`src/rtl/point_detect.sv`:
```
// Rally rule engine: detects goal-line crossings once per frame, emits one-cycle score pulses
// and sequences serve hold/direction. Define WIN_LIMIT_EN to add match tallies and a game-over state.
module point_detect #(
    parameter int X_W          = 10,
    parameter int LEFT_GOAL    = 0,
    parameter int RIGHT_GOAL   = 632,
    parameter int SERVE_FRAMES = 60,
    parameter int WIN_SCORE    = 9
) (
    input  logic           clk,
    input  logic           rst,
    input  logic           frame_tick,
    input  logic           start,
    input  logic [X_W-1:0] ball_x,
    output logic           p1_point,
    output logic           p2_point,
    output logic           ball_hold,
    output logic           serve_dir,
    output logic           game_over
);

    localparam int             CNT_W    = (SERVE_FRAMES < 2) ? 1 : $clog2(SERVE_FRAMES);
    localparam logic [CNT_W-1:0] CNT_LAST = CNT_W'((SERVE_FRAMES == 0) ? 0 : SERVE_FRAMES - 1);
    localparam logic [X_W-1:0] LEFT_X   = X_W'(LEFT_GOAL);
    localparam logic [X_W-1:0] RIGHT_X  = X_W'(RIGHT_GOAL);

    typedef enum logic [2:0] {
        S_IDLE,
        S_SERVE,
        S_PLAY,
        S_POINT
`ifdef WIN_LIMIT_EN
        , S_OVER
`endif
    } state_t;

    state_t           state, state_n;
    logic [CNT_W-1:0] cnt, cnt_n;
    logic             p1_n, p2_n, dir_n;

`ifdef WIN_LIMIT_EN
    localparam logic [3:0] WIN_T = 4'(WIN_SCORE);
    logic [3:0] tally1, tally2, tally1_n, tally2_n;
`endif

    always_comb begin
        state_n = state;
        cnt_n   = cnt;
        p1_n    = 1'b0;
        p2_n    = 1'b0;
        dir_n   = serve_dir;
`ifdef WIN_LIMIT_EN
        tally1_n = tally1;
        tally2_n = tally2;
`endif
        case (state)
            S_IDLE: begin
                if (start) begin
                    state_n = S_SERVE;
                    cnt_n   = '0;
                end
            end
            S_SERVE: begin
                // A zero-length serve still spends one cycle here so pulses stay spaced
                if (SERVE_FRAMES == 0) begin
                    state_n = S_PLAY;
                end else if (frame_tick) begin
                    if (cnt == CNT_LAST) state_n = S_PLAY;
                    else                 cnt_n   = cnt + 1'b1;
                end
            end
            S_PLAY: begin
                if (frame_tick) begin
                    if (ball_x <= LEFT_X) begin
                        state_n = S_POINT;
                        p2_n    = 1'b1;
                        dir_n   = 1'b0;
                    end else if (ball_x >= RIGHT_X) begin
                        state_n = S_POINT;
                        p1_n    = 1'b1;
                        dir_n   = 1'b1;
                    end
                end
            end
            S_POINT: begin
                state_n = S_SERVE;
                cnt_n   = '0;
`ifdef WIN_LIMIT_EN
                // Tallies were already bumped on entry to POINT
                if (tally1 == WIN_T || tally2 == WIN_T) state_n = S_OVER;
`endif
            end
`ifdef WIN_LIMIT_EN
            S_OVER: begin
                if (start) begin
                    state_n  = S_SERVE;
                    cnt_n    = '0;
                    tally1_n = '0;
                    tally2_n = '0;
                end
            end
`endif
            default: state_n = S_IDLE;
        endcase
`ifdef WIN_LIMIT_EN
        if (p1_n) tally1_n = tally1 + 4'd1;
        if (p2_n) tally2_n = tally2 + 4'd1;
`endif
    end

    always_ff @(posedge clk) begin
        if (rst) begin
            state     <= S_IDLE;
            cnt       <= '0;
            p1_point  <= 1'b0;
            p2_point  <= 1'b0;
            ball_hold <= 1'b1;
            serve_dir <= 1'b0;
        end else begin
            state     <= state_n;
            cnt       <= cnt_n;
            p1_point  <= p1_n;
            p2_point  <= p2_n;
            ball_hold <= (state_n != S_PLAY);
            serve_dir <= dir_n;
        end
    end

`ifdef WIN_LIMIT_EN
    always_ff @(posedge clk) begin
        if (rst) begin
            tally1    <= '0;
            tally2    <= '0;
            game_over <= 1'b0;
        end else begin
            tally1    <= tally1_n;
            tally2    <= tally2_n;
            game_over <= (state_n == S_OVER);
        end
    end
`else
    assign game_over = 1'b0;
`endif

endmodule
```
`config.mk`:
```
export PLATFORM = asap7
export DESIGN_NAME = point_detect
export DESIGN_NICKNAME = d
export VERILOG_FILES = /design/src/rtl/point_detect.sv
export SDC_FILE = /design/constraint.sdc
export NUM_CORES = 1
export LEC_CHECK = 0
export CAP_MARGIN = 15
export CORE_AREA = 1 1 5.5 5.7
export CORNER = WC
export DETAILED_ROUTE_END_ITERATION = 10
export DIE_AREA = 0 0 6.5 6.7
export DONT_BUFFER_PORTS = 1
export GPL_ROUTABILITY_DRIVEN = 0
export PLACE_DENSITY = 0.66
export SLEW_MARGIN = 20
export SYNTH_ARGS = -nofsm -noshare
export SYNTH_HDL_FRONTEND = slang
export SYNTH_SLANG_ARGS = --single-unit
```
`constraint.sdc`:
```
# times in ps, capacitances in fF
create_clock -name clk -period 870 [get_ports clk]
set_input_delay 130.5 -clock clk [delete_from_list [all_inputs] [get_ports clk]]
set_output_delay 130.5 -clock clk [all_outputs]
set_load 2 [all_outputs]
```
`asap7_excerpts/config.mk`:
```
# Some lines of asap7/config.mk
# A value set with ?= is a default, which the design's own settings replace.
export DONT_USE_CELLS          = *x1p*_ASAP7* *xp*_ASAP7*
export DONT_USE_CELLS          += SDF* ICG*
export IO_PLACER_H             ?= M4
export IO_PLACER_V             ?= M5
export PLACE_DENSITY ?= 0.60
export MIN_ROUTING_LAYER       ?= M2
export MIN_CLK_ROUTING_LAYER   ?= M4
export MAX_ROUTING_LAYER       ?= M7
```
`asap7_excerpts/tech.lef`:
```
# Some lines of asap7/lef/asap7_tech_1x_201209.lef
LAYER M2
  TYPE ROUTING ;
  DIRECTION HORIZONTAL ;
  WIDTH 0.018 ;
  PITCH 0.045 0.036 ;
END M2
LAYER M3
  TYPE ROUTING ;
  DIRECTION VERTICAL ;
  PITCH 0.036 ;
  WIDTH 0.018 ;
END M3
LAYER M4
  TYPE ROUTING ;
  DIRECTION HORIZONTAL ;
  PITCH 0.048 ;
  WIDTH 0.024 ;
END M4
LAYER M5
  TYPE ROUTING ;
  DIRECTION VERTICAL ;
  PITCH 0.048 ;
  WIDTH 0.024 ;
END M5
LAYER M6
  TYPE ROUTING ;
  DIRECTION HORIZONTAL ;
  PITCH 0.064 ;
  WIDTH 0.032 ;
END M6
LAYER M7
  TYPE ROUTING ;
  DIRECTION VERTICAL ;
  PITCH 0.064 ;
  WIDTH 0.032 ;
  TYPE ROUTING ;
  DIRECTION VERTICAL ;
END M7
# Some lines of asap7/lef/asap7sc7p5t_28_R_1x_220121a.lef
SITE asap7sc7p5t
  CLASS CORE ;
  SIZE 0.054 BY 0.270 ;
END asap7sc7p5t
```
`asap7_excerpts/setRC.tcl`:
```
# Some lines of asap7/setRC.tcl
# Resistance in kohm and capacitance in fF, per um of wire. Final timing uses extracted values instead.
set_layer_rc -layer M2 -resistance 4.62311E-02 -capacitance 1.84542E-01
set_layer_rc -layer M3 -resistance 3.63251E-02 -capacitance 1.53955E-01
set_layer_rc -layer M4 -resistance 2.03083E-02 -capacitance 1.89434E-01
set_layer_rc -layer M5 -resistance 1.93005E-02 -capacitance 1.71593E-01
set_layer_rc -layer M6 -resistance 1.18619E-02 -capacitance 1.76146E-01
set_layer_rc -layer M7 -resistance 1.25311E-02 -capacitance 1.47030E-01
set_wire_rc -signal -resistance 3.23151E-02 -capacitance 1.73323E-01
set_wire_rc -clock -resistance 5.13971E-02 -capacitance 1.44549E-01
```
`asap7_excerpts/cells.lib`:
```
/* An excerpt, not the whole library; the values are those that the flow read. It holds, for a
   selection of cell families, the type with the most instances after synthesis (run 1). Some cells
   of the worst setup path after synthesis (run 1) are included. Some of that path's arcs have their
   delay table, in full. The other tables are samples, cut to their first index points. Units and
   nominal conditions, the same in each file, are given once. Other cells, attributes and tables are
   omitted. */
/* asap7/lib/NLDM/asap7sc7p5t_AO_RVT_SS_nldm_211120.lib.gz */
library (asap7sc7p5t_AO_RVT_SS_nldm_211120) {
  delay_model : table_lookup;
  capacitive_load_unit (1,ff);
  leakage_power_unit : "1pW";
  time_unit : "1ps";
  voltage_unit : "1V";
  nom_temperature : 100;
  nom_voltage : 0.63;
  operating_conditions (PVT_0P63V_100C) {
    process : 1;
    temperature : 100;
    voltage : 0.63;
  }
  cell (AOI21x1_ASAP7_75t_R) {
    area : 0.11664;
    leakage_power () {
      value : 1808.77;
    }
    pin (Y) {
      direction : output;
      function : "(!A1 * !B) + (!A2 * !B)";
    }
    pin (A1) {
      direction : input;
      capacitance : 1.02945;
      rise_capacitance : 1.02081;
      fall_capacitance : 1.02945;
    }
    pin (A2) {
      direction : input;
      capacitance : 0.885352;
      rise_capacitance : 0.885352;
      fall_capacitance : 0.883103;
    }
    pin (B) {
      direction : input;
      capacitance : 1.06635;
      rise_capacitance : 1.06635;
      fall_capacitance : 1.06424;
    }
  }
}
/* asap7/lib/NLDM/asap7sc7p5t_INVBUF_RVT_SS_nldm_220122.lib.gz */
library (asap7sc7p5t_INVBUF_RVT_SS_nldm_211120) {
  lu_table_template (delay_template_7x7_x1) {
    variable_1 : input_net_transition;
    variable_2 : total_output_net_capacitance;
  }
  cell (BUFx6f_ASAP7_75t_R) {
    area : 0.1458;
    pin (Y) {
      direction : output;
      function : "A";
      timing () {
        related_pin : "A";
        timing_sense : positive_unate;
        timing_type : combinational;
        cell_fall (delay_template_7x7_x1) {
          index_1 ("5, 10, 20, 40, 80, 160, 320");
          index_2 ("2.88, 5.76, 11.52, 23.04, 46.08, 92.16, 184.32");
          values ( \
            "23.4347, 26.8166, 32.4494, 42.4492, 61.4884, 99.0754, 174.014", \
            "25.3251, 28.6431, 34.2268, 44.2316, 63.2571, 100.827, 175.808", \
            "28.8082, 32.1925, 37.8381, 47.8333, 66.8814, 104.484, 179.415", \
            "35.6888, 39.0962, 44.7122, 54.6717, 73.7153, 111.175, 186.126", \
            "45.8207, 49.4843, 55.4354, 65.6246, 84.6795, 122.125, 197.015", \
            "59.1864, 63.2342, 69.599, 80.1976, 99.4632, 136.81, 211.456", \
            "76.2117, 80.7925, 87.8708, 99.0524, 118.571, 156.154, 230.7" \
          );
        }
      }
    }
    pin (A) {
      direction : input;
      capacitance : 1.11924;
      rise_capacitance : 1.11924;
      fall_capacitance : 1.11802;
    }
  }
  cell (INVx1_ASAP7_75t_R) {
    area : 0.04374;
    leakage_power () {
      value : 707.158;
    }
    pin (Y) {
      direction : output;
      function : "!A";
    }
    pin (A) {
      direction : input;
      capacitance : 0.578766;
      rise_capacitance : 0.578766;
      fall_capacitance : 0.578112;
    }
  }
}
/* asap7/lib/NLDM/asap7sc7p5t_SEQ_RVT_SS_nldm_220123.lib */
library (asap7sc7p5t_SEQ_RVT_SS_nldm_220123) {
  lu_table_template (delay_template_7x7) {
    variable_1 : input_net_transition;
    variable_2 : total_output_net_capacitance;
  }
  power_lut_template (passive_power_template_7x1) {
    variable_1 : input_transition_time;
  }
  cell (DFFHQNx1_ASAP7_75t_R) {
    area : 0.2916;
    leakage_power () {
      value : 3148.24;
    }
    pin (QN) {
      direction : output;
      function : "IQN";
      timing () {
        related_pin : "CLK";
        timing_sense : non_unate;
        timing_type : rising_edge;
        cell_fall (delay_template_7x7) {
          index_1 ("5, 10, 20, 40, 80, 160, 320");
          index_2 ("0.72, 1.44, 2.88, 5.76, 11.52, 23.04, 46.08");
          values ( \
            "68.9433, 77.2515, 90.3294, 109.369, 140.568, 197.644, 309.42", \
            "70.7562, 79.0601, 92.1511, 111.196, 142.39, 199.458, 311.233", \
            "74.375, 82.6789, 95.7604, 114.813, 145.952, 203.077, 314.854", \
            "81.2066, 89.5065, 102.591, 121.647, 152.842, 209.916, 321.694", \
            "91.8459, 100.137, 113.216, 132.27, 163.476, 220.554, 332.333", \
            "106.723, 115.02, 128.135, 147.19, 178.431, 235.508, 347.295", \
            "127.73, 135.986, 149.019, 168.13, 199.333, 256.593, 368.331" \
          );
        }
      }
    }
    pin (CLK) {
      direction : input;
      capacitance : 0.446638;
      rise_capacitance : 0.446567;
      fall_capacitance : 0.446638;
      internal_power () {
        when : "(!D * !QN)";
        fall_power (passive_power_template_7x1) {
          index_1 ("5, 10, 20");
          values ( \
            "0.451302, 0.449199, 0.445102" \
          );
        }
      }
    }
    pin (D) {
      direction : input;
      capacitance : 0.524726;
      rise_capacitance : 0.524726;
      fall_capacitance : 0.518657;
    }
    ff (IQN,IQNN) {
      clocked_on : "CLK";
      next_state : "!D";
    }
  }
}
/* asap7/lib/NLDM/asap7sc7p5t_SIMPLE_RVT_SS_nldm_211120.lib.gz */
library (asap7sc7p5t_SIMPLE_RVT_SS_nldm_211120) {
  lu_table_template (delay_template_7x7_x1) {
    variable_1 : input_net_transition;
    variable_2 : total_output_net_capacitance;
  }
  cell (NAND2x1_ASAP7_75t_R) {
    area : 0.08748;
    pin (Y) {
      direction : output;
      function : "(!A) + (!B)";
      timing () {
        related_pin : "B";
        timing_sense : negative_unate;
        timing_type : combinational;
        cell_rise (delay_template_7x7_x1) {
          index_1 ("5, 10, 20, 40, 80, 160, 320");
          index_2 ("0.72, 1.44, 2.88, 5.76, 11.52, 23.04, 46.08");
          values ( \
            "12.3744, 17.2705, 26.6898, 45.2205, 82.0822, 155.694, 302.851", \
            "13.9611, 18.9133, 28.3629, 46.9443, 83.8282, 157.491, 304.64", \
            "17.548, 22.3197, 31.8669, 50.5575, 87.4359, 161.049, 308.168", \
            "23.1055, 29.3877, 39.2225, 57.8283, 94.6082, 168.332, 315.63", \
            "30.7731, 39.3122, 52.6255, 72.7843, 109.539, 182.741, 330.503", \
            "41.2719, 53.0757, 71.5333, 99.1841, 140.36, 213.306, 360.3", \
            "56.4957, 71.9807, 96.7436, 134.789, 192.036, 275.345, 422.132" \
          );
        }
      }
    }
    pin (A) {
      direction : input;
      capacitance : 0.924899;
      rise_capacitance : 0.924899;
      fall_capacitance : 0.89242;
    }
    pin (B) {
      direction : input;
      capacitance : 0.924444;
      rise_capacitance : 0.924352;
      fall_capacitance : 0.924444;
    }
  }
  cell (NOR2x1_ASAP7_75t_R) {
    area : 0.08748;
    leakage_power () {
      value : 1352.53;
    }
    pin (Y) {
      direction : output;
      function : "(!A * !B)";
    }
    pin (A) {
      direction : input;
      capacitance : 0.940205;
      rise_capacitance : 0.913092;
      fall_capacitance : 0.940205;
    }
    pin (B) {
      direction : input;
      capacitance : 0.955654;
      rise_capacitance : 0.955654;
      fall_capacitance : 0.953931;
    }
  }
}
```
Word level (Yosys, flattened, before mapping):

Cells that the tools add are included.

* bits in registers: 13
* bits in latches: 0
* bits in writable memories: 0
* bits in read-only memories: 0
* input port bits: 14
* output and inout bits: 5
* logic and storage cells: 41
* memories: 0

* add/subtract/negate cells: 1
* $mul: 0
* div/mod/pow operators: 0
* order comparisons: 2
* equal/unequal tests: 8
* shifts and indexed selects: 0
* multiplexer cells: 15
* bitwise gates (word level): 2
* reduce and logical (&&, ||, !) cells: 7

Operators with widths (number)
* $mux 3: 6
* $mux 6: 3
* $pmux 6 s3: 1
* $pmux 3 s4: 1
* $ge 10x10->1 const B: 1
* $le 10x1->1 const B: 1
* $add 6x1->6 const B: 1
* $eq 3x2->1 const B: 2
* $eq 6x6->1 const B: 1
* $ne 2x2->1 const B: 3
* $mux 1: 4
* $reduce_and 4->1: 1
* $reduce_or 4->1: 1
* $eq 3x1->1 const B: 1
* $logic_not 3->1: 1
* $ne 3x2->1 const B: 1
* $reduce_and 3->1: 1
* $reduce_bool 3->1: 1
* $reduce_or 3->1: 1
* $not 1->1: 2
* $reduce_bool 2->1: 1

Logic depth before layout (Yosys ltp):

Gate-level depths: netlist (run 1).

* word-level depth: 6
* mapped depth: 7
* gate-level depth less buffers: 5

Worst setup path after synthesis (run 1):

OpenSTA, ideal clock, no wires.

* kind: register to register
* start: register cnt[0]
* end: register cnt[1]
* arrival: 330.4 ps
* required time: 840.9 ps
* path slack: 510.5 ps
* stages on the path, launching flop included: 8
* path buffers: 2
* clock period less this slack: 359.5 ps
* cell sequence: DFFHQNx1 BUFx6f OR4x1 OA31x2 OA21x2 BUFx6f NAND2x1 AND3x2

* longest elaborated chain between the ends: 4

Ends and longest elaborated chain
* start, declared: line 38 `logic [CNT_W-1:0] cnt, cnt_n;`
* start signal, assigned: line 121 `cnt <= cnt_n;`
* $add 6x1->6: line 69 `else cnt_n = cnt + 1'b1;`
* $mux 6: line 68 `if (cnt == CNT_LAST) state_n = S_PLAY;`
* $mux 6: line 67 `end else if (frame_tick) begin`
* $pmux 6 s3: line 56 `case (state)`

Parallel ways exist; a longest one is shown, timed or not. The select of a mux whose other input is x is not followed.
A chain may end at the register's enable or synchronous reset.

Worst setup path in the final report (run 1):

Same ends and word-level chain as after synthesis.

Use of the excerpt's cells after synthesis (run 1):

Instances and area
* DFFHQNx1: number 12, total area 3.499 um^2
* INVx1: number 12, total area 0.525 um^2
* NOR2x1: number 6, total area 0.525 um^2
* AOI21x1: number 5, total area 0.583 um^2
* NAND2x1: number 4, total area 0.350 um^2
* BUFx6f: number 2, total area 0.292 um^2
* types not in the excerpt (16): number 37, total area 3.791 um^2
* total: number 78, total area 9.564 um^2

Worst setup path after synthesis (run 1), arc by arc:

OpenSTA, ideal clock, no wires.

* kind: register to register
* clock arrival at the launching flip-flop: 0.0 ps

Arcs
* DFFHQNx1: timing arc CLK->QN, edge in and out rise->fall, slew at the input 0.0 ps, output load 1.12 fF, arc delay 71.7 ps, output arrival 71.7 ps
* BUFx6f: timing arc A->Y, edge in and out fall->fall, slew at the input 35.8 ps, output load 5.10 fF, arc delay 36.9 ps, output arrival 108.6 ps
* OR4x1: timing arc A->Y, edge in and out fall->fall, slew at the input 16.4 ps, output load 1.00 fF, arc delay 54.2 ps, output arrival 162.8 ps
* OA31x2: timing arc A3->Y, edge in and out fall->fall, slew at the input 26.1 ps, output load 1.41 fF, arc delay 41.6 ps, output arrival 204.5 ps
* OA21x2: timing arc A2->Y, edge in and out fall->fall, slew at the input 20.4 ps, output load 1.12 fF, arc delay 39.2 ps, output arrival 243.6 ps
* BUFx6f: timing arc A->Y, edge in and out fall->fall, slew at the input 16.4 ps, output load 5.77 fF, arc delay 30.9 ps, output arrival 274.6 ps
* NAND2x1: timing arc B->Y, edge in and out fall->rise, slew at the input 17.0 ps, output load 0.55 fF, arc delay 15.3 ps, output arrival 289.9 ps
* AND3x2: timing arc A->Y, edge in and out rise->rise, slew at the input 24.4 ps, output load 0.52 fF, arc delay 40.5 ps, output arrival 330.4 ps

* arrival: 330.4 ps
* required time: 840.9 ps
* path slack: 510.5 ps

==> flow_summary.json, run 1 <==
{
  "min-delay-start": "rst",
  "m4RoutedLength_um": 12,
  "core_area_sq_um": 20.3,
  "worst-r2r-cell-count": 5,
  "areaGrowthSynthToFinish_pct": 8.08,
  "combinational_cell_fraction_of_total_power": 0.099,
  "final-setup-viol-count": 0,
  "synth_cell_type_count": 22,
  "post_synth_most_frequent_cells": "12 x DFFHQNx1_ASAP7_75t_R, 12 x INVx1_ASAP7_75t_R, 6 x NOR2x1_ASAP7_75t_R",
  "power.switching_fraction": 0.243,
  "async_sr_flop_fraction": 0,
  "total_leakage_power_nw": 104,
  "worst_slew_margin_rel": 0.682,
  "master_cell_of_the_clock_root_buffer": "BUFx2_ASAP7_75t_R",
  "first_global_vias": 646,
  "cts_resized": 0,
  "post-cts-setup-buffers": 0,
  "holdBufCountCts": 0,
  "fmax_mhz": 2680,
  "place.detailed.hpwl_um": 123,
  "post_drt_via_cell_ratio": 5.77,
  "first_iter_violations": 9,
  "detailroute.wirelength.m3_um": 64,
  "clock_power_share": 0.301,
  "rrSetupSlack_ps": 496,
  "hold_viol": 0,
  "detailedRoute.firstPassIterationCount": 2,
  "skew_ps": 3.99,
  "antenna_left": 0,
  "worst_ep_required_time_ps": 915,
  "route.final.wire_length_um": 150,
  "syn_area_sq_um": 9.56,
  "largest_driver_fanout_on_the_critical_path": 8,
  "power.density_nw_per_um2": 2150,
  "cts_sinks": 12,
  "rsz0062_at_grt": "false",
  "die_height_um": 6.70,
  "ctsHtreeMaxLevel": 1,
  "synthFlopType": "DFFHQNx1_ASAP7_75t_R",
  "finalCritPeriodShare": 0.430,
  "worst_margin_slew_ps": 102,
  "wl_m2_um": 54,
  "global_route_wire_length_before_repair_um": 246,
  "n_fill_cell": 118,
  "cts.clk_slew.worst_paths_ps": 33,
  "synth-seq-area-share": 0.366,
  "design_power_total_uw": 22.2,
  "routed_wire_length_per_instance_um": 1.35,
  "drv_slew": 0,
  "min_delay_path_depth": 1,
  "io_pins": 19,
  "numCtsBuffers": 3,
  "ctsLongestPathBuffers": 2,
  "i_o_buffers": 0,
  "critical_path.reg2reg.startpoint": "cnt[0]",
  "worst_ir_drop_vdd_v": 0.000784,
  "worst_skew_pair.late_latency_ps": 60,
  "maximum_number_of_pins_on_one_net_before_global_route_repair": 10,
  "drive_above_1_share": 0.182,
  "floorplan.die_area_sq_um": 43.6,
  "criticalPathCategory": "reg -> reg",
  "synth.largest_area_cell": "DFFHQNx1_ASAP7_75t_R",
  "clock_tree_from_tritoncts": "built",
  "synth.yosys.warnings": 1,
  "syn_nets": 92,
  "synth.top_cell.area_share": 0.366,
  "maxCapViolCount": 0,
  "seq_power_share": 0.599,
  "timing.hold.worst_endpoint": "cnt[4]",
  "finalNetCount": 93,
  "drt_drc_violations_left": 0,
  "dr_total_vias": 641,
  "synth.top_cells.by_area": "DFFHQNx1_ASAP7_75t_R 37%, AOI21x1_ASAP7_75t_R 6.1%, INVx1_ASAP7_75t_R 5.5%, NOR2x1_ASAP7_75t_R 5.5%, OR4x1_ASAP7_75t_R 5.3%",
  "global_route.overflow_total": 0,
  "regToRegEndpoint": "cnt[1]",
  "layout_min_cycle_time_ps": 374,
  "outcome": "completed",
  "postSynthCellCount": 78,
  "p_sw_uw": 5.40,
  "die_w_um": 6.50,
  "final_total_negative_setup_slack_ps": 0,
  "insertedDiodeCount": 0,
  "critical_path.endpoint_type": "flop",
  "floorplan.initialDensity": 0.471,
  "power_report.internal_total_uw": 16.7,
  "ys_seq_elements": 12,
  "worstHoldPathType": "in -> reg",
  "setup.worst_path.start_class": "flop",
  "grt.total_usage": 0.0454,
  "synth.avg_cell_area_sq_um": 0.123,
  "worstPathArrival_ps": 418,
  "num_rows": 17
}
[critical path: stages, from the launching register on]
cell,delay [ps]
DFFHQNx1_ASAP7_75t_R,120
OR4x1_ASAP7_75t_R,72
OA31x2_ASAP7_75t_R,43
OA21x2_ASAP7_75t_R,56
NAND2x1_ASAP7_75t_R,24
AND3x2_ASAP7_75t_R,43
[placed cells by master, fill, tap and decap left out]
cell type	instances
AND2x2_ASAP7_75t_R	1
AND3x1_ASAP7_75t_R	3
AND3x2_ASAP7_75t_R	2
AND4x1_ASAP7_75t_R	2
AO21x1_ASAP7_75t_R	5
AOI21x1_ASAP7_75t_R	5
AOI221x1_ASAP7_75t_R	1
BUFx2_ASAP7_75t_R	3
DFFHQNx1_ASAP7_75t_R	12
INVx1_ASAP7_75t_R	12
NAND2x1_ASAP7_75t_R	4
NOR2x1_ASAP7_75t_R	6
NOR3x1_ASAP7_75t_R	1
OA21x2_ASAP7_75t_R	4
OA31x2_ASAP7_75t_R	1
OAI21x1_ASAP7_75t_R	2
OR2x2_ASAP7_75t_R	1
OR3x1_ASAP7_75t_R	4
OR4x1_ASAP7_75t_R	5
OR4x2_ASAP7_75t_R	2
TIELOx1_ASAP7_75t_R	1
[power by group through the flow]
stage          registers, mW  logic (mW)  clock network [mW]
6_report              0.0133     0.00221             0.00670
4_1_cts               0.0133     0.00222             0.00677
3_5_place_dp          0.0138     0.00222                   0
2_1_floorplan         0.0137     0.00285                   0
5_1_grt               0.0133     0.00233             0.00727
3_3_place_gp          0.0138     0.00221                   0
[layout make-up]
cell class | count | area, sq um | area share
well taps | 34 | 0.991 | 0.0959
tie cells | 1 | 0.0437 | 0.00423
inverters | 12 | 0.525 | 0.0508
multi-input cells | 49 | 5.06 | 0.489
flip-flops and latches | 12 | 3.50 | 0.339
clock buffers | 3 | 0.219 | 0.0212
[worst max path at each step]
| stage | start | endpoint | slack [ps] | depth (start not counted) |
|---|---|---|---|---|
| final | cnt[0] | cnt[1] | 496 | 5 |
| after floorplan | cnt[0] | cnt[1] | 510 | 7 |
| after detailed placement | cnt[0] | cnt[1] | 496 | 5 |
| after global routing | cnt[0] | cnt[1] | 488 | 5 |
| after CTS | cnt[0] | cnt[1] | 498 | 5 |
| after global placement | cnt[0] | cnt[1] | 503 | 5 |
[sequential cells by signal (all words and copies together), names as in the netlist]
register / count
p1_point: 1
state: 2
ball_hold: 1
cnt: 6
p2_point: 1
serve_dir: 1
[metal layers]
layer	track usage	vias to the layer above	share of wire
M1	-	263	-
M6	0	0	0
M3	0.0844	35	0.43
M2	0.0886	322	0.36
M5	0.0349	0	0.13
M7	0	-	0
M4	0.0175	21	0.080
[per-stage QoR]
step | instance area, sq um | utilization | hold WS, ps | setup WS, ps | instances
after floorplan | 9.56 | - | 92.7 | 510 | 78
after global placement | 10.1 | 0.498 | 98.0 | 503 | 108
after detailed placement | 10.1 | 0.498 | 97.2 | 496 | 108
after CTS | 10.3 | 0.509 | 53.3 | 498 | 111
after global routing | 10.3 | 0.509 | 50.8 | 488 | 111
final | 10.3 | 0.509 | 52.8 | 496 | 111
[cell families (layout without fill, tap and decap cells)]
logic type,after synthesis,in the layout,share of synthesized area
AO/OA/AOI/OAI,18,18,0.218
buffers and inverters,16,15,0.101
flip-flops,12,12,0.366
other,1,1,0.00457
AND/OR/NAND/NOR,31,31,0.311
(Power assumes the default switching activity.)
==> inputs of run 2 (changes only) <==
--- a/config.mk
+++ b/config.mk
@@ -5,14 +5,15 @@
 export SDC_FILE = /design/constraint.sdc
 export NUM_CORES = 1
 export LEC_CHECK = 0
+export ABC_AREA = 1
 export CAP_MARGIN = 15
-export CORE_AREA = 1 1 5.5 5.7
+export CORE_AREA = 1 1 6 6.2
 export CORNER = WC
 export DETAILED_ROUTE_END_ITERATION = 10
-export DIE_AREA = 0 0 6.5 6.7
+export DIE_AREA = 0 0 7 7.2
 export DONT_BUFFER_PORTS = 1
 export GPL_ROUTABILITY_DRIVEN = 0
-export PLACE_DENSITY = 0.66
+export PLACE_DENSITY = 0.67
 export SLEW_MARGIN = 20
 export SYNTH_ARGS = -nofsm -noshare
 export SYNTH_HDL_FRONTEND = slang
==> constraint.sdc (replaced) <==
# times in ps, capacitances in fF
create_clock -name clk -period 300 [get_ports clk]
set_input_delay 45 -clock clk [delete_from_list [all_inputs] [get_ports clk]]
set_output_delay 45 -clock clk [all_outputs]
set_load 2 [all_outputs]
==> flow_summary.json, run 2 <==
{
  "areaGrowthSynthToFinish_pct": 23.8,
  "die_w_um": 7,
  "worst_ir_drop_vdd_v": 0.00249,
  "floorplan.die_area_sq_um": 50.4,
  "die_height_um": 7.20,
  "insertedDiodeCount": 0,
  "master_cell_of_the_clock_root_buffer": "BUFx2_ASAP7_75t_R",
  "grt.total_usage": 0.0462,
  "synth_cell_type_count": 22,
  "i_o_buffers": 0,
  "clock_tree_from_tritoncts": "built",
  "maximum_number_of_pins_on_one_net_before_global_route_repair": 8,
  "final-setup-viol-count": 6,
  "post_synth_most_frequent_cells": "17 x INVx1_ASAP7_75t_R, 12 x DFFHQNx1_ASAP7_75t_R, 10 x NOR2x1_ASAP7_75t_R, 8 x NAND2x1_ASAP7_75t_R, 7 x AOI21x1_ASAP7_75t_R",
  "worstPathArrival_ps": 369,
  "synthXorXnorAreaFrac": 0,
  "cts_sinks": 12,
  "cts.clk_slew.worst_paths_ps": 38,
  "worst_margin_slew_ps": 73.1,
  "place_worst_setup_slack_ps": -34.0,
  "antenna_left": 0,
  "path_buf_inv": 0,
  "synth.top_cells.by_area": "DFFHQNx1_ASAP7_75t_R 30%, NOR2x1_ASAP7_75t_R 7.5%, NOR2x2_ASAP7_75t_R 7.5%, AOI21x1_ASAP7_75t_R 7.0%, INVx1_ASAP7_75t_R 6.4%",
  "compound_cell_area_share_of_the_yosys_netlist": 0.176,
  "route.final.wire_length_um": 169,
  "register_with_the_most_flip_flops": "cnt",
  "floorplan.initialDensity": 0.480,
  "placed_area_sq_um": 13.8,
  "ctsLongestPathBuffers": 2,
  "drt_drc_violations_left": 0,
  "worstHoldPathType": "in -> reg",
  "core_area_sq_um": 24.1,
  "ys_seq_elements": 12,
  "layout_min_cycle_time_ps": 327,
  "layout_common_cells": "17 x INVx1_ASAP7_75t_R, 17 x BUFx2_ASAP7_75t_R, 12 x DFFHQNx1_ASAP7_75t_R",
  "rsz0062_at_grt": "true",
  "syn_area_sq_um": 11.6,
  "async_sr_flop_fraction": 0,
  "routed_wire_length_per_instance_um": 1.10,
  "synth-adder-area-share": 0,
  "first_iter_violations": 13,
  "maxCapViolCount": 0,
  "largest_register_ffs": 6,
  "worst_ep_required_time_ps": 342,
  "ctsHtreeMaxLevel": 1,
  "syn_nets": 110,
  "synth.top_cell.area_share": 0.302,
  "synth.yosys.warnings": 1,
  "criticalPathCategory": "reg -> reg",
  "detailedRoute.firstPassIterationCount": 2,
  "power.density_nw_per_um2": 5280,
  "post_drt_via_cell_ratio": 4.92,
  "finalCritPeriodShare": 1.09,
  "fmax_mhz": 3060,
  "critical_path.slowest_cell": "DFFHQNx1_ASAP7_75t_R",
  "synth_comb_area_leader": "simple AND/OR/NAND/NOR gates",
  "skew_ps": 4.65,
  "synth_simple_gate_area_frac": 0.425,
  "cp_delay_by_family_top": "simple AND/OR/NAND/NOR gates",
  "hold_viol": 0,
  "largestRegisters": "cnt x6, state x2",
  "multiInputGateArea_sq_um": 7.03,
  "numCtsBuffers": 3,
  "io_pins": 19,
  "place.detailed.hpwl_um": 151,
  "first_global_vias": 831,
  "layout.cell_area.non_filler_sq_um": 14.3,
  "critical-path-max-stage-delay_ps": 106,
  "postSynthCellCount": 96,
  "global_route.overflow_total": 0,
  "largest_driver_fanout_on_the_critical_path": 7,
  "synthFlopType": "DFFHQNx1_ASAP7_75t_R",
  "layout.area.seq_sq_um": 3.50,
  "drv_slew": 0,
  "n_fill_cell": 136,
  "worst_skew_pair.late_latency_ps": 61,
  "violations_in_the_final_reports": "setup timing",
  "setup.worst_path.start_class": "flop",
  "global_route_wire_length_before_repair_um": 302,
  "outcome": "complete, but fails checks",
  "finalNetCount": 132,
  "critPathMostFrequentCell": "NOR2x2_ASAP7_75t_R",
  "synth.avg_cell_area_sq_um": 0.121,
  "critical_path.endpoint_type": "flop",
  "crit_path_cell_trace": "NOR2x2, NAND2x2, NOR2x2, NOR2x2, AND2x4, OA21x2",
  "dr_total_vias": 752,
  "synth-seq-area-share": 0.302,
  "num_rows": 18,
  "worst_slew_margin_rel": 0.771,
  "post-synth-top-count-cell": "INVx1_ASAP7_75t_R",
  "total_leakage_power_nw": 171,
  "post-route-worst-setup-slack_ps": -26.7,
  "drive_above_1_share": 0.410,
  "synth.largest_area_cell": "DFFHQNx1_ASAP7_75t_R"
}
run 2: repair_timing:
action / in CTS / in global routing
hold buffers: 2 / 0
pin swaps: 2 / 0
endpoints found under the setup margin: 7 / 10
gates resized for setup: 1 / 0
setup buffers: 2 / 0
endpoints found under the hold margin: 6 / 0
run 2: routing by layer:
layer  GRT usage  wire [um]
M3        0.0938         77
M6             0          0
M7             0          0
M4        0.0221         11
M5        0.0172         14
M2        0.0923         65
run 2: layout make-up:
class,instances,share of cell area
multi-input cells,61,0.490
clock buffers,4,0.0234
tie cells,1,0.00305
well taps,36,0.0732
inverters,20,0.0650
flip-flops and latches,12,0.244
repair buffers,19,0.102
run 2: final timing paths:
| kind | endpoint | start | depth (start not counted) | slack [ps] |
|---|---|---|---|---|
| min | p2_point | rst | 2 | 4 |
| max reg2reg | cnt[2] | state[0] | 6 | -27 |
| max | cnt[2] | state[0] | 6 | -27 |
| min reg2reg | serve_dir | serve_dir | 3 | 116 |
run 2: worst register-to-register path, stage by stage, from the launching register on:
cell                  delay, ps
DFFHQNx1_ASAP7_75t_R        106
NOR2x2_ASAP7_75t_R           39
NAND2x2_ASAP7_75t_R          25
NOR2x2_ASAP7_75t_R           30
NOR2x2_ASAP7_75t_R           41
AND2x4_ASAP7_75t_R           39
OA21x2_ASAP7_75t_R           29
run 2: power breakdown:
group	switching, mW	internal, mW	total (mW)
Clock	0.0130	0.0127	0.0258
Sequential	0.000691	0.0378	0.0385
Combinational	0.00676	0.00459	0.0115
run 2: kinds of logic (layout without fill, tap and decap cells):
family / count (synthesis) / after routing
simple gates: 42 / 42
buf+inv: 22 / 43
compound gates: 19 / 19
flops: 12 / 12
other cells: 1 / 1
run 2: through the flow:
stage          total power [mW]  hold WS, ps  std cells  TNS (ps)  utilization
6_report                 0.0758         4.15        153      -104        0.594
4_1_cts                  0.0762         3.12        153      -112        0.594
3_5_place_dp             0.0505         38.2        146      -139        0.571
5_1_grt                  0.0780         2.83        153      -191        0.594
3_3_place_gp             0.0504         38.0        146     -91.1        0.571
2_1_floorplan            0.0492         65.4         96      -137            -
